**config.mk**
```make
export PLATFORM = asap7
export DESIGN_NAME = store_narrower_16
export DESIGN_NICKNAME = d
export VERILOG_FILES = /design/src/rtl/store_narrow_pkg.sv /design/src/rtl/narrow_fit_check.sv /design/src/rtl/store_narrower_16.sv
export SDC_FILE = /design/constraint.sdc
export NUM_CORES = 1
export LEC_CHECK = 0
export CAP_MARGIN = 20
export CORE_AREA = 1 1 15.1 11.8
export CORNER = BC
export CTS_CLUSTER_DIAMETER = 20
export DETAILED_ROUTE_END_ITERATION = 10
export DIE_AREA = 0 0 16.1 12.8
export DONT_BUFFER_PORTS = 1
export SYNTH_ARGS = -nofsm -noshare
export SYNTH_HDL_FRONTEND = slang
export SYNTH_SLANG_ARGS = --single-unit
export TNS_END_PERCENT = 30
```
**constraint.sdc**
```tcl
# times in ps, capacitances in fF
create_clock -name clk -period 200 [get_ports clk]
set_clock_uncertainty 5 [all_clocks]
set_input_delay 20 -clock clk [delete_from_list [all_inputs] [get_ports clk]]
set_output_delay 20 -clock clk [all_outputs]
set_load 2 [all_outputs]
```
**src/rtl/store_narrow_pkg.sv**
```systemverilog
// Shared definitions for the store-path narrowing block: store size codes and FSM states.
package store_narrow_pkg;

  localparam int unsigned DATA_W = 32;
  localparam int unsigned BEAT_W = 16;

  typedef enum logic [1:0] {
    SZ_BYTE = 2'b00,
    SZ_HALF = 2'b01,
    SZ_WORD = 2'b10,
    SZ_ILL  = 2'b11
  } size_e;

  typedef enum logic [1:0] {
    IDLE  = 2'd0,
    BEAT0 = 2'd1,
    BEAT1 = 2'd2
  } state_e;

endpackage

```
**src/rtl/narrow_fit_check.sv**
```systemverilog
// Inverse of the load-path sign extension: is the register value exactly representable
// at the store width? Also flags the reserved size code.
module narrow_fit_check
  import store_narrow_pkg::*;
(
  input  logic [DATA_W-1:0] data_i,
  input  logic [1:0]        size_i,
  output logic              fits_o,
  output logic              legal_size_o
);

  always_comb begin
    fits_o       = 1'b0;
    legal_size_o = 1'b1;
    case (size_i)
      SZ_BYTE: fits_o = (data_i[31:8]  == {24{data_i[7]}});
      SZ_HALF: fits_o = (data_i[31:16] == {16{data_i[15]}});
      SZ_WORD: fits_o = 1'b1;
      default: legal_size_o = 1'b0;
    endcase
  end

endmodule

```
**src/rtl/store_narrower_16.sv**
```systemverilog
// Turns a 32-bit store request into byte/halfword beats on a 16-bit memory port;
// word stores take two beats, narrow stores one.
module store_narrower_16
  import store_narrow_pkg::*;
#(
  parameter int unsigned ADDR_W     = 32,
  parameter bit          BIG_ENDIAN = 1'b1
) (
  input  logic              clk,
  input  logic              reset,
  input  logic              in_valid,
  output logic              in_ready,
  input  logic [31:0]       in_data,
  input  logic [ADDR_W-1:0] in_addr,
  input  logic [1:0]        in_size,
  output logic              out_valid,
  input  logic              out_ready,
  output logic [ADDR_W-1:0] out_addr,
  output logic [15:0]       out_data,
  output logic [1:0]        out_be,
  output logic              out_last,
  output logic              out_fits,
  output logic              err_pulse
);

  state_e            state_q;
  logic              out_valid_q;
  logic [ADDR_W-1:0] out_addr_q;
  logic [15:0]       out_data_q;
  logic [15:0]       second_q;
  logic [1:0]        out_be_q;
  logic              out_last_q;
  logic              out_fits_q;
  logic              err_q;

  logic fits_c;
  logic legal_size_c;
  logic misalign_c;
  logic [15:0] first_half_c;
  logic [15:0] second_half_c;
  logic [1:0]  byte_be_c;

  narrow_fit_check u_fit (
    .data_i       (in_data),
    .size_i       (in_size),
    .fits_o       (fits_c),
    .legal_size_o (legal_size_c)
  );

  // Alignment rules and lane mapping for the request presented at the input.
  always_comb begin
    misalign_c    = ((in_size == SZ_HALF) && in_addr[0]) ||
                    ((in_size == SZ_WORD) && (in_addr[1:0] != 2'b00));
    first_half_c  = BIG_ENDIAN ? in_data[31:16] : in_data[15:0];
    second_half_c = BIG_ENDIAN ? in_data[15:0]  : in_data[31:16];
    byte_be_c     = (in_addr[0] ^ BIG_ENDIAN) ? 2'b10 : 2'b01;
  end

  always_ff @(posedge clk) begin
    if (reset) begin
      state_q     <= IDLE;
      out_valid_q <= 1'b0;
      out_addr_q  <= '0;
      out_data_q  <= '0;
      second_q    <= '0;
      out_be_q    <= 2'b00;
      out_last_q  <= 1'b0;
      out_fits_q  <= 1'b0;
      err_q       <= 1'b0;
    end else begin
      err_q <= 1'b0;
      case (state_q)
        IDLE: begin
          if (in_valid) begin
            if (!legal_size_c || misalign_c) begin
              err_q <= 1'b1;
            end else begin
              state_q     <= BEAT0;
              out_valid_q <= 1'b1;
              out_fits_q  <= fits_c;
              out_addr_q  <= {in_addr[ADDR_W-1:1], 1'b0};
              second_q    <= second_half_c;
              case (in_size)
                SZ_BYTE: begin
                  out_data_q <= {in_data[7:0], in_data[7:0]};
                  out_be_q   <= byte_be_c;
                  out_last_q <= 1'b1;
                end
                SZ_HALF: begin
                  out_data_q <= in_data[15:0];
                  out_be_q   <= 2'b11;
                  out_last_q <= 1'b1;
                end
                default: begin
                  out_data_q <= first_half_c;
                  out_be_q   <= 2'b11;
                  out_last_q <= 1'b0;
                end
              endcase
            end
          end
        end
        BEAT0: begin
          if (out_ready) begin
            if (out_last_q) begin
              state_q     <= IDLE;
              out_valid_q <= 1'b0;
            end else begin
              // Second half of a word follows immediately, address wraps naturally.
              state_q    <= BEAT1;
              out_addr_q <= out_addr_q + ADDR_W'(2);
              out_data_q <= second_q;
              out_last_q <= 1'b1;
            end
          end
        end
        BEAT1: begin
          if (out_ready) begin
            state_q     <= IDLE;
            out_valid_q <= 1'b0;
          end
        end
        default: begin
          state_q     <= IDLE;
          out_valid_q <= 1'b0;
        end
      endcase
    end
  end

  assign in_ready  = (state_q == IDLE);
  assign out_valid = out_valid_q;
  assign out_addr  = out_addr_q;
  assign out_data  = out_data_q;
  assign out_be    = out_be_q;
  assign out_last  = out_last_q;
  assign out_fits  = out_fits_q;
  assign err_pulse = err_q;

endmodule
```
# Yosys cells after proc, flatten, opt, wreduce, memory -nomap -nowiden
# Cells that the tools add are included.
# word_totals
register_bits	72
latch_bits	0
mem_bits_rw	0
mem_bits_ro	0
in_bits	70
output_inout_bits	55
elab_cells	75
memories	0
# op_classes
n_addsub	1
mul	0
n_div	0
n_lt_le_gt_ge	0
n_eq_ne	12
shift	0
muxes	33
bitwise	3
n_reduce_logical	17
# op_table
operator	n
two-way mux 32 bit	4
two-way mux 16 bit	4
one-hot mux 16 bit (2 select lines)	2
one-hot mux 32 bit (2 select lines)	1
adder 32 x 2 -> 32 bit, second input constant	1
equality test 24 bit	1
equality test 16 bit	1
two-way mux 2 bit	7
!= test 2 bit, second input constant	6
two-way mux 1 bit	11
AND reduction 5 bit	2
AND reduction 4 bit	2
one-hot mux 1 bit (3 select lines)	2
one-hot mux 2 bit (3 select lines)	1
OR reduction 3 bit	2
equality test 2 x 1 -> 1 bit, second input constant	2
equality test 2 bit, second input constant	2
zero test 2 bit	2
nonzero test 2 bit	2
NOT 1 bit	3
AND reduction 3 bit	1
logical AND 1 bit	2
logical OR 1 bit	2
one-hot mux 1 bit (2 select lines)	1
other kinds (2)	2

# Depth between registers and ports, before layout
# Gate-level depths: netlist (run 1).
# logic_depth
ltp_word	8
mapped_depth	8
mapped_depth_nobuf	5

# Cells and area by module
# Synthesis (run 1) repeated with hierarchy kept, for this count alone.
# unflattened
hier_cells	580
hier_area_um2	71.690
# by_module_without_submodules
module	instances	cells_each	area_each_um2	seq_area_each_um2
store_narrower_16	1	553	68.643	20.704
narrow_fit_check	1	27	3.047	0.000

# Least setup slack after synthesis (run 1)
# OpenSTA, ideal clock, no wires.
# synth_timing
path_kind	register to register
startpoint	reg out_addr_q[3], in the netlist out_addr[3]
endpoint	reg out_addr_q[31], in the netlist out_addr[31]
setup_time_ps	15.4
arrival_ps	207.7
required_ps	179.6
slack_ps	-28.1
stages_incl_launch_ff	7
synth_period_minus_slack_ps	228.1
cell_sequence	DFFHQNx1 OR5x1 OR5x1 BUFx6f OR4x1 NAND3x1 AND4x2
# synth_between
elab_chain_cells	4
# synth_rtl
element	line	rtl
from (decl)	store_narrower_16.sv:28	logic [ADDR_W-1:0] out_addr_q;
from (signal assigned)	store_narrower_16.sv:81	out_addr_q <= {in_addr[ADDR_W-1:1], 1'b0};
from (signal assigned)	store_narrower_16.sv:111	out_addr_q <= out_addr_q + ADDR_W'(2);
adder 32 x 2 -> 32 bit	store_narrower_16.sv:111	
two-way mux 32 bit	store_narrower_16.sv:105	if (out_last_q) begin
two-way mux 32 bit	store_narrower_16.sv:104	if (out_ready) begin
one-hot mux 32 bit (2 select lines)	store_narrower_16.sv:72	case (state_q)
# No other way between the ends. The select of a mux whose other input is x is not followed.
# A chain may end at the register's enable or synchronous reset.

# Final worst setup path (run 1)
# layout_timing
startpoint	reg out_addr_q[1], in the netlist out_addr[1]
endpoint	reg out_addr_q[24], in the netlist out_addr[24]
# Same word-level chain as after synthesis.

==> results.tsv, run 1 <==
stage	metric	value	unit
logic_synthesis	Compound-Gate Fraction of Synth Area	34.2	%
layout	final non-filler cell total	777	
clock_network	CTS Buffer Depth	2	
clock_network	Num CTS Buffers	9	
sta	period utilisation layout	107	%
pwr	Clk pwr share	28.4	%
setup_path	Worst Setup SP	out_addr[1]	
drt	drt wl/cell	2.32	um
floorplan	Die Area	206	sq um
place	Final HPWL DP	1290	um
floorplan	Die X	16.1	um
floorplan	IO Pins	125	
sta	worst slew pin tran	83.3	ps
drt	drt pass-1 iters	4	
place	port buffer count	0	
logic_synthesis	Ys Warns	1	
logic_synthesis	Synth top area share	31.6	%
grt	Tot GR Track Use	10.5	%
logic_synthesis	Cells after Synth	552	
grt	largest net degree at the start of global routing	31	
pwr	sequential power share	43.6	%
drt	Vias	5881	
floorplan	row count	39	
place	routability cong.	0.578	
setup_path	worst-path fanout max	4	
setup_path	R2R depth	7	
logic_synthesis	Mapped Nets	622	
drt	DRT iter0 DRCs	155	
sta	RSZ-0062 raised after global routing	true	
logic_synthesis	Post-Syn Area	65.4	sq um
sta	Max Transition Viols Final	0	
clock_network	Clock transition at path regs	17	ps
setup_path	R2R Setup Slk	-14	ps
floorplan	Die H	12.8	um
logic_synthesis	top post-synthesis cells by area	DFFHQNx1 (32%), OA211x2 (8.6%), AO21x1 (6.6%)	
setup_path	CP Capture Type	flip-flop	
clock_network	root buf cell	BUFx4	
logic_synthesis	post-synthesis sequential area ratio	31.6	%
clock_network	Worst-Skew Late Latency	48	ps
grt	vias in the first global route	5385	
pwr	switching power of the nets	0.000434	W
layout	antenna cell count	0	
setup_path	Crit Reg-Reg Startpoint	out_addr[1]	
layout	area delta synth->final	23.4	%
logic_synthesis	XOR/XNOR share of the synthesized area	0	%
pwr	Pwr Density	17900	nW/um^2
min_path	hold path cells	1	
pwr	Leak	51.7	nW
floorplan	Core Footprint	148	sq um
logic_synthesis	ys async rst share	0	%
logic_synthesis	area leader, netlist	DFFHQNx1	
grt	gr ovfl total	0	
pwr	Int Power	0.00101	W
clock_network	CTS tree	built	
sta	hold slack	-37.6	ps
place	placed insts	647	
drt	wirelength, routed	1810	um
flow_run	# Max-Cap Violations	0	
logic_synthesis	Yosys reg bits	71	
clock_network	CTS H-tree lvls	3	
sta	final setup margin	-13.9	ps
logic_synthesis	number of distinct library cells after synthesis	34	
clock_network	clk sinks	71	
drt	Avg Vias per Cell	7.57	
logic_synthesis	largest family of logic cells by synthesized area	compound AO/OA/AOI/OAI gates	
setup_path	Crit Path Category	flip-flop to flip-flop	
sta	total negative slack	-112	ps
min_path	Hold Crit Class	primary input to flip-flop	
setup_path	WP data required	233	ps
setup_path	Critical Path AT	247	ps
logic_synthesis	Post-synth top cells	INVx1 (80), DFFHQNx1 (71), AO21x1 (49), NAND2x1 (49), OA211x2 (48)	
drt	Final ANT Viol Nets	0	
pwr	Logic pwr share	28.0	%
logic_synthesis	Main synth FF type	DFFHQNx1	
setup_path	CP Launch Type	flip-flop	
logic_synthesis	fraction of the mapped netlist area in adder cells	0	%
run_status	failing checks	hold timing, setup timing	
logic_synthesis	syn_area_per_cell	0.119	sq um
logic_synthesis	most frequent cell after synthesis	INVx1	
layout	Final #Nets	764	
min_path	HP Start	reset	
layout	layout cell share with drive strength beyond 1	42.3	%
sta	Slew headroom	74.0	%
sta	Final Hold Viols	20	
sta	fmax	4.68	GHz
run_status	status	finished, violations left	
sta	final setup fails	16	
floorplan	initial core utilization	44.3	%
pwr	maximum vdd ir drop	0.00553	V
pwr	switching power share of the total	30.0	%
grt	first-pass GRT wire length	2780	um
drt	DRC	0	
layout	Fillers	791	
sta	min cycle time layout	214	ps
logic_synthesis	simple-gate portion of the synthesized area	23.0	%
==> final timing paths <==
check,to
hold / removal,out_addr[6]
setup / recovery,out_addr[24]
hold reg to reg,out_data[12]
setup reg to reg,out_addr[24]
==> routing by layer <==
metal | vias up | wire length, um | GRT usage, %
M1 | 2263 | - | -
M5 | 0 | 79 | 2.71
M4 | 88 | 237 | 5.16
M7 | - | 0 | 0
M6 | 0 | 0 | 0
M3 | 458 | 785 | 19.1
M2 | 3072 | 702 | 24.6
==> power by group through the flow <==
stage	Sequential (W)	Combinational, W	Clock [W]
final	0.000631	0.000406	0.000410
after global routing	0.000633	0.000424	0.000430
after CTS	0.000631	0.000401	0.000413
after detailed placement	0.000650	0.000345	0
after global placement	0.000649	0.000342	0
after floorplan	0.000655	0.000283	0
==> cells by family after synthesis <==
logic type | Yosys count
compound gates | 192
simple gates | 159
buf+inv | 129
flops | 71
other cells | 1
==> worst max-delay path, stage by stage, from the launching register on <==
cell	delay (ps)
DFFHQNx1	39
OR5x1	43
BUFx3	20
OR3x1	27
BUFx3	19
OR4x1	26
AO21x1	17
AOI21x1	8
==> sequential cells by signal, summed over array words and instances, names as in the netlist <==
signal	cells
out_data	16
out_valid	1
state_q	2
second_q	16
err_pulse	1
out_be	2
out_fits	1
out_addr	31
out_last	1
==> cells in the final DEF, fill, tap and decap left out, drive strengths merged <==
cell type	count
AND2	15
AND3	7
AND4	8
AND5	1
AO21	49
AO22	2
AO221	19
AO32	8
AOI21	17
AOI211	10
AOI22	1
AOI221	3
BUF	193
DFFHQN	71
INV	83
NAND2	49
NAND3	2
NOR2	11
NOR3	2
OA21	20
OA211	48
OA31	2
OAI21	12
OAI22	1
OR2	4
OR3	26
OR4	23
OR5	11
TIELO	1
==> timing repair <==
item | in CTS | in global routing
setup buffers | 2 | 1
setup endpoints to repair | 20 | 33
gates resized for setup | 3 | 4
hold endpoints to repair | 62 | 24
hold buffers | 107 | 4
pin swaps | 13 | 14
==> final cells by class <==
class / count / area, sq um / area share (%)
well taps: 78 / 2.27 / 2.82
tie cells: 1 / 0.0437 / 0.0542
repair buffers: 180 / 14.8 / 18.3
multi-input cells: 351 / 37.5 / 46.5
flip-flops and latches: 71 / 20.7 / 25.7
inverters: 80 / 3.53 / 4.37
clock buffers: 13 / 1.57 / 1.95
clock inverters: 3 / 0.277 / 0.343
==> through the flow <==
step	power, W	setup slack, ps	instance area (sq um)	util [%]
3_5_place_dp	0.000995	-18.3	70.4	47.6
3_3_place_gp	0.000992	-16.8	70.4	47.6
6_report	0.00145	-13.9	80.7	54.6
5_1_grt	0.00149	-15.7	80.7	54.6
2_1_floorplan	0.000938	-28.0	65.7	-
4_1_cts	0.00145	-10.8	80.2	54.3
Power figures use the tool's default switching activity.
==> run 2, diff against run 1 <==
--- a/config.mk
+++ b/config.mk
@@ -10,2 +10,3 @@
 export CORNER = BC
+export CTS_BUF_LIST = BUFx16f_ASAP7_75t_R
 export CTS_CLUSTER_DIAMETER = 20
--- a/constraint.sdc
+++ b/constraint.sdc
@@ -5,2 +5,2 @@
 set_output_delay 20 -clock clk [all_outputs]
-set_load 2 [all_outputs]
+set_load 0.5 [all_outputs]
==> results.tsv, run 2 (synthesized netlist as in run 1, its figures left out) <==
stage	metric	value	unit	change
layout	antenna cell count	0		unchanged
drt	Avg Vias per Cell	7.84		+3.6%
pwr	Pwr Density	20900	nW/um^2	+16%
sta	total negative slack	-111	ps	+1.28 ps
layout	Core Util, Final	54.3	%	-0.27 points
layout	layout cell share with drive strength beyond 1	39.1	%	-3.3 points
sta	fmax	4.69	GHz	+0.41%
floorplan	row count	39		unchanged
setup_path	CP Launch Type	flip-flop		
pwr	switching power share of the total	27.1	%	-2.9 points
drt	DRC	0		unchanged
grt	Tot GR Track Use	10.3	%	-0.16 points
layout	design area	80.4	sq um	-0.49%
drt	drt pass-1 iters	4		unchanged
floorplan	IO Pins	125		unchanged
pwr	Clk pwr share	39.6	%	+11 points
grt	largest net degree at the start of global routing	28		-9.7%
clock_network	root buf cell	BUFx16f		
drt	wirelength, routed	1810	um	+0.39%
floorplan	Core Footprint	148	sq um	unchanged
layout	area delta synth->final	22.8	%	
sta	hold slack	1.87	ps	+39.4 ps
drt	Final ANT Viol Nets	0		unchanged
pwr	sequential power share	38.1	%	-5.5 points
place	Final HPWL DP	1280	um	-0.81%
sta	period utilisation layout	107	%	-0.44 points
setup_path	Crit Path Category	flip-flop to flip-flop		
place	Placed Instance Area	70.1	sq um	-0.37%
layout	commonest non-fill, non-tap cell in the layout	INVx1		
drt	DRT iter0 DRCs	151		-2.6%
setup_path	worst-path fanout max	8		+4
floorplan	Die H	12.8	um	unchanged
sta	worst slew pin tran	140	ps	+56.4 ps
clock_network	Num CTS Buffers	9		unchanged
pwr	total power	0.00168	W	+16%
run_status	status	finished, violations left		
clock_network	Clock transition at path regs	8	ps	-9 ps
setup_path	WP data required	222	ps	-11 ps
clock_network	CTS H-tree lvls	3		unchanged
pwr	switching power of the nets	0.000454	W	+4.6%
clock_network	Worst-Skew Late Latency	38	ps	-10 ps
sta	min cycle time layout	213	ps	-0.877 ps
sta	final setup margin	-13.0	ps	+0.877 ps
min_path	Hold Crit Class	primary input to flip-flop		
clock_network	CTS Buffer Depth	2		unchanged
place	routability cong.	0.562		-2.7%
sta	Final Hold Viols	0		-100%
sta	Max Transition Viols Final	0		unchanged
sta	final setup fails	20		+4
pwr	Logic pwr share	22.4	%	-5.6 points
floorplan	initial core utilization	44.3	%	unchanged
run_status	failing checks	setup timing		
pwr	maximum vdd ir drop	0.00658	V	+19%
flow_run	# Max-Cap Violations	0		unchanged
clock_network	CTS tree	built		
layout	Largest register FFs	31		unchanged
setup_path	CP Capture Type	flip-flop		
layout	most frequent cells in the layout	INVx1 (78), BUFx2 (72), DFFHQNx1 (69)		
drt	Vias	5788		-1.6%
floorplan	Die X	16.1	um	unchanged
drt	drt wl/cell	2.46	um	+5.7%
grt	vias in the first global route	5004		-7.1%
sta	RSZ-0062 raised after global routing	true		
setup_path	Critical Path AT	235	ps	-12 ps
clock_network	clk sinks	71		unchanged
grt	first-pass GRT wire length	2690	um	-3.4%
floorplan	Die Area	206	sq um	unchanged
sta	Slew headroom	56.4	%	-18 points
layout	Final #Nets	726		-5.0%
pwr	Leak	53.7	nW	+3.9%
pwr	Int Power	0.00122	W	+21%
grt	gr ovfl total	0		unchanged
place	port buffer count	0		unchanged
[run 2: what timing repair did]
action                                 in CTS  in global routing
pin swaps                                  12                 16
gates resized for setup                     2                 17
cloned                                      0                  1
hold buffers                               70                  1
setup endpoints to repair                  19                 43
endpoints found under the hold margin      56                  1
setup buffers                               1                  8
[run 2: layout make-up]
cell class                      count  area (sq um)
Clock buffer                        9          2.89
Timing Repair Buffer              142          12.9
Multi-Input combinational cell    351          37.7
Inverter                           80          3.53
Sequential cell                    71          20.7
Clock inverter                      6         0.365
Tie cell                            1        0.0437
Fill cell                         779          67.5
Tap cell                           78          2.27
[run 2: final timing paths]
path / depth (start not counted) / end / start / slack (ps)
hold / removal: 2 / out_fits / in_size[0] / 2
setup reg to reg: 6 / out_addr[20] / out_addr[3] / -13
hold reg to reg: 1 / out_data[10] / out_data[10] / 36
setup / recovery: 6 / out_addr[20] / out_addr[3] / -13
[run 2: power groups by stage]
stage	Sequential [W]	Clock, W	Combinational, W
6_report	0.000638	0.000664	0.000375
4_1_cts	0.000639	0.000667	0.000365
2_1_floorplan	0.000655	0	0.000263
5_1_grt	0.000640	0.000684	0.000393
3_5_place_dp	0.000650	0	0.000322
3_3_place_gp	0.000650	0	0.000320
[run 2: per-layer routing]
layer / GRT usage (%) / part of all wire (%) / routed length (um)
M7: 0 / 0 / 0
M6: 0 / 0 / 0
M5: 2.55 / 4.0 / 72
M4: 5.22 / 13 / 241
M3: 19.0 / 45 / 811
M2: 24.1 / 38 / 686
[run 2: stage by stage]
step	cells	setup slack, ps
6_report	738	-13.0
5_1_grt	738	-19.3
4_1_cts	728	-11.4
3_5_place_dp	642	-16.2
3_3_place_gp	642	-13.4
2_1_floorplan	552	-27.9
[run 2: worst max-delay path, cell delays in order (launching register included)]
cell	delay [ps]
DFFHQNx1	37
OR5x1	44
OR5x1	39
BUFx3	20
OR5x1	30
OAI21x1	6
AO32x1	18
==> run 3, diff against run 2 <==
- TNS_END_PERCENT: 30 -> not set
- clock period: 200 -> 260 ps (I/O delays scaled with it)
==> results.tsv, run 3 (synthesized netlist as in run 1, its figures left out) <==
stage	metric	value	unit	change
place	Placed Instance Area	65.8	sq um	-6.2%
sta	period utilisation layout	91.7	%	-15 points
clock_network	root buf cell	BUFx16f		
setup_path	CP peak stage delay	53	ps	+9 ps
setup_path	Crit Reg-Reg Startpoint	state_q[0]		
place	routability cong.	0.566		+0.57%
drt	Final ANT Viol Nets	0		unchanged
pwr	Clk pwr share	40.5	%	+0.9 points
clock_network	Clock transition at path regs	9	ps	about the same
floorplan	Die Area	206	sq um	unchanged
drt	DRC	0		unchanged
pwr	Leak	42.1	nW	-21%
layout	Fillers	779		unchanged
clock_network	Num CTS Buffers	9		unchanged
setup_path	Critical R2R Capture	out_data[7]		
min_path	Hold Crit Class	primary input to flip-flop		
grt	vias in the first global route	4755		-5.0%
floorplan	Die X	16.1	um	unchanged
layout	Largest register FFs	31		unchanged
clock_network	Worst-Skew Late Latency	38	ps	about the same
min_path	HP Start	in_addr[26]		
grt	largest net degree at the start of global routing	36		+29%
sta	Final Hold Viols	0		unchanged
sta	hold slack	2.60	ps	+0.729 ps
drt	drt wl/cell	2.66	um	+8.3%
layout	layout cell share with drive strength beyond 1	27.9	%	-11 points
flow_run	# Max-Cap Violations	0		unchanged
pwr	maximum vdd ir drop	0.00502	V	-24%
setup_path	R2R Setup Slk	22	ps	+35 ps
pwr	Pwr Density	17200	nW/um^2	-18%
sta	Max Transition Viols Final	0		unchanged
pwr	Int Power	0.000902	W	-26%
min_path	Hold EP	out_addr[26]		
setup_path	WP data required	278	ps	+56 ps
run_status	status	finished clean		
place	Final HPWL DP	1230	um	-3.8%
drt	drt pass-1 iters	4		unchanged
floorplan	Core Footprint	148	sq um	unchanged
clock_network	Post-CTS Resized	0		-2
layout	sequential cell area	20.7	sq um	-0.14%
setup_path	worst-path fanout max	31		+23
pwr	Logic pwr share	18.8	%	-3.6 points
setup_path	Slowest cell on crit path	DFFHQNx1		
floorplan	IO Pins	125		unchanged
pwr	switching power share of the total	26.7	%	-0.32 points
place	port buffer count	0		unchanged
min_path	hold path cells	3		+1
sta	total negative slack	0	ps	+111 ps
clock_network	postcts setup bufs	0		-1
clock_network	clk sinks	71		unchanged
floorplan	Die H	12.8	um	unchanged
floorplan	initial core utilization	44.3	%	unchanged
layout	most frequent cells in the layout	INVx1 (83), DFFHQNx1 (71), NAND2x1 (49), AO21x1 (49), OA211x2 (48)		
drt	wirelength, routed	1730	um	-4.4%
grt	Tot GR Track Use	10.2	%	-0.16 points
layout	design area	71.7	sq um	-11%
sta	fmax	4.20	GHz	-11%
layout	commonest non-fill, non-tap cell in the layout	INVx1		
grt	first-pass GRT wire length	2640	um	-1.7%
layout	antenna cell count	0		unchanged
setup_path	CP Launch Type	flip-flop		
clock_network	CTS H-tree lvls	3		unchanged
sta	min cycle time layout	238	ps	+25.3 ps
clock_network	CTS Buffer Depth	2		unchanged
pwr	switching power of the nets	0.000329	W	-28%
layout	area delta synth->final	9.67	%	
setup_path	CP Capture Type	flip-flop		
floorplan	row count	39		unchanged
clock_network	CTS tree	built		
sta	RSZ-0062 raised after global routing	false		
setup_path	R2R depth	6		unchanged
grt	gr ovfl total	0		unchanged
pwr	sequential power share	40.7	%	+2.6 points
clock_network	hold buffers post-CTS	38		-46%
sta	Slew headroom	57.8	%	+1.5 points
drt	Vias	5448		-5.9%
drt	Avg Vias per Cell	8.36		+6.5%
drt	DRT iter0 DRCs	182		+21%
setup_path	Crit Path Category	flip-flop to flip-flop		
layout	Final #Nets	641		-12%
setup_path	Critical Path AT	256	ps	+22 ps
sta	worst slew pin tran	135	ps	-4.70 ps
layout	area of the multi-input gates	37.4	sq um	-0.58%
setup_path	crit path cell chain	INVx1 -> NAND2x1 -> BUFx3 -> OA211x2 -> AO21x1 -> AOI211x1		
sta	final setup fails	0		-100%
-- run 3: cell types whose count changed in the layout (fill, tap and decap cells not counted), sizes merged --
| cell | change |
|---|---|
| BUF | -85 |
| INV | -1 |
-- run 3: power by group through the flow --
stage	combinational, W	sequential [W]	clock [W]
after floorplan	0.000200	0.000504	0
after global placement	0.000210	0.000509	0
after detailed placement	0.000212	0.000509	0
after CTS	0.000232	0.000500	0.000501
after global routing	0.000244	0.000502	0.000517
final	0.000231	0.000500	0.000499
-- run 3: critical path: cells and delay by family, from the launching register on --
kind / cells / cell delay, ps
AO/OA/AOI/OAI: 3 / 71
flip-flops: 1 / 53
AND/OR/NAND/NOR: 1 / 13
buffers and inverters: 2 / 69
-- run 3: per-stage QoR --
stage                     util [%]  setup slack, ps  std cells  power (W)
after floorplan                  -             31.9        552   0.000704
after global placement        44.5             30.9        599   0.000719
after detailed placement      44.5             27.3        599   0.000721
after CTS                     48.5             29.1        651    0.00123
after global routing          48.5             13.1        652    0.00126
final                         48.5             21.7        652    0.00123
-- run 3: how the worst max path moves through the flow --
| stage | slack [ps] | depth (start not counted) | from | endpoint |
|---|---|---|---|---|
| final | 22 | 6 | state_q[0] | out_data[7] |
| after global routing | 13 | 6 | state_q[0] | out_data[7] |
| after CTS | 29 | 6 | out_addr[1] | out_addr[20] |
| after detailed placement | 27 | 6 | out_addr[1] | out_addr[20] |
| after global placement | 31 | 6 | out_addr[1] | out_addr[20] |
| after floorplan | 32 | 6 | out_addr[3] | out_addr[31] |
-- run 3: area by class of cell --
class                   instances  share of cell area, %
inverters                      80                   4.88
clock buffers                   9                   4.02
well taps                      78                   3.17
multi-input cells             351                   52.2
tie cells                       1                 0.0610
repair buffers                 57                   6.48
flip-flops and latches         71                   28.9
clock inverters                 5                  0.345
-- run 3: layer usage --
layer	part of all wire, %	GRT usage (%)	vias up	wire length, um
M2	40	24.7	2889	697
M3	41	17.4	453	711
M5	5.1	3.31	0	88
M1	-	-	2015	-
M4	14	4.84	91	234
M7	0	0	-	0
M6	0	0	0	0
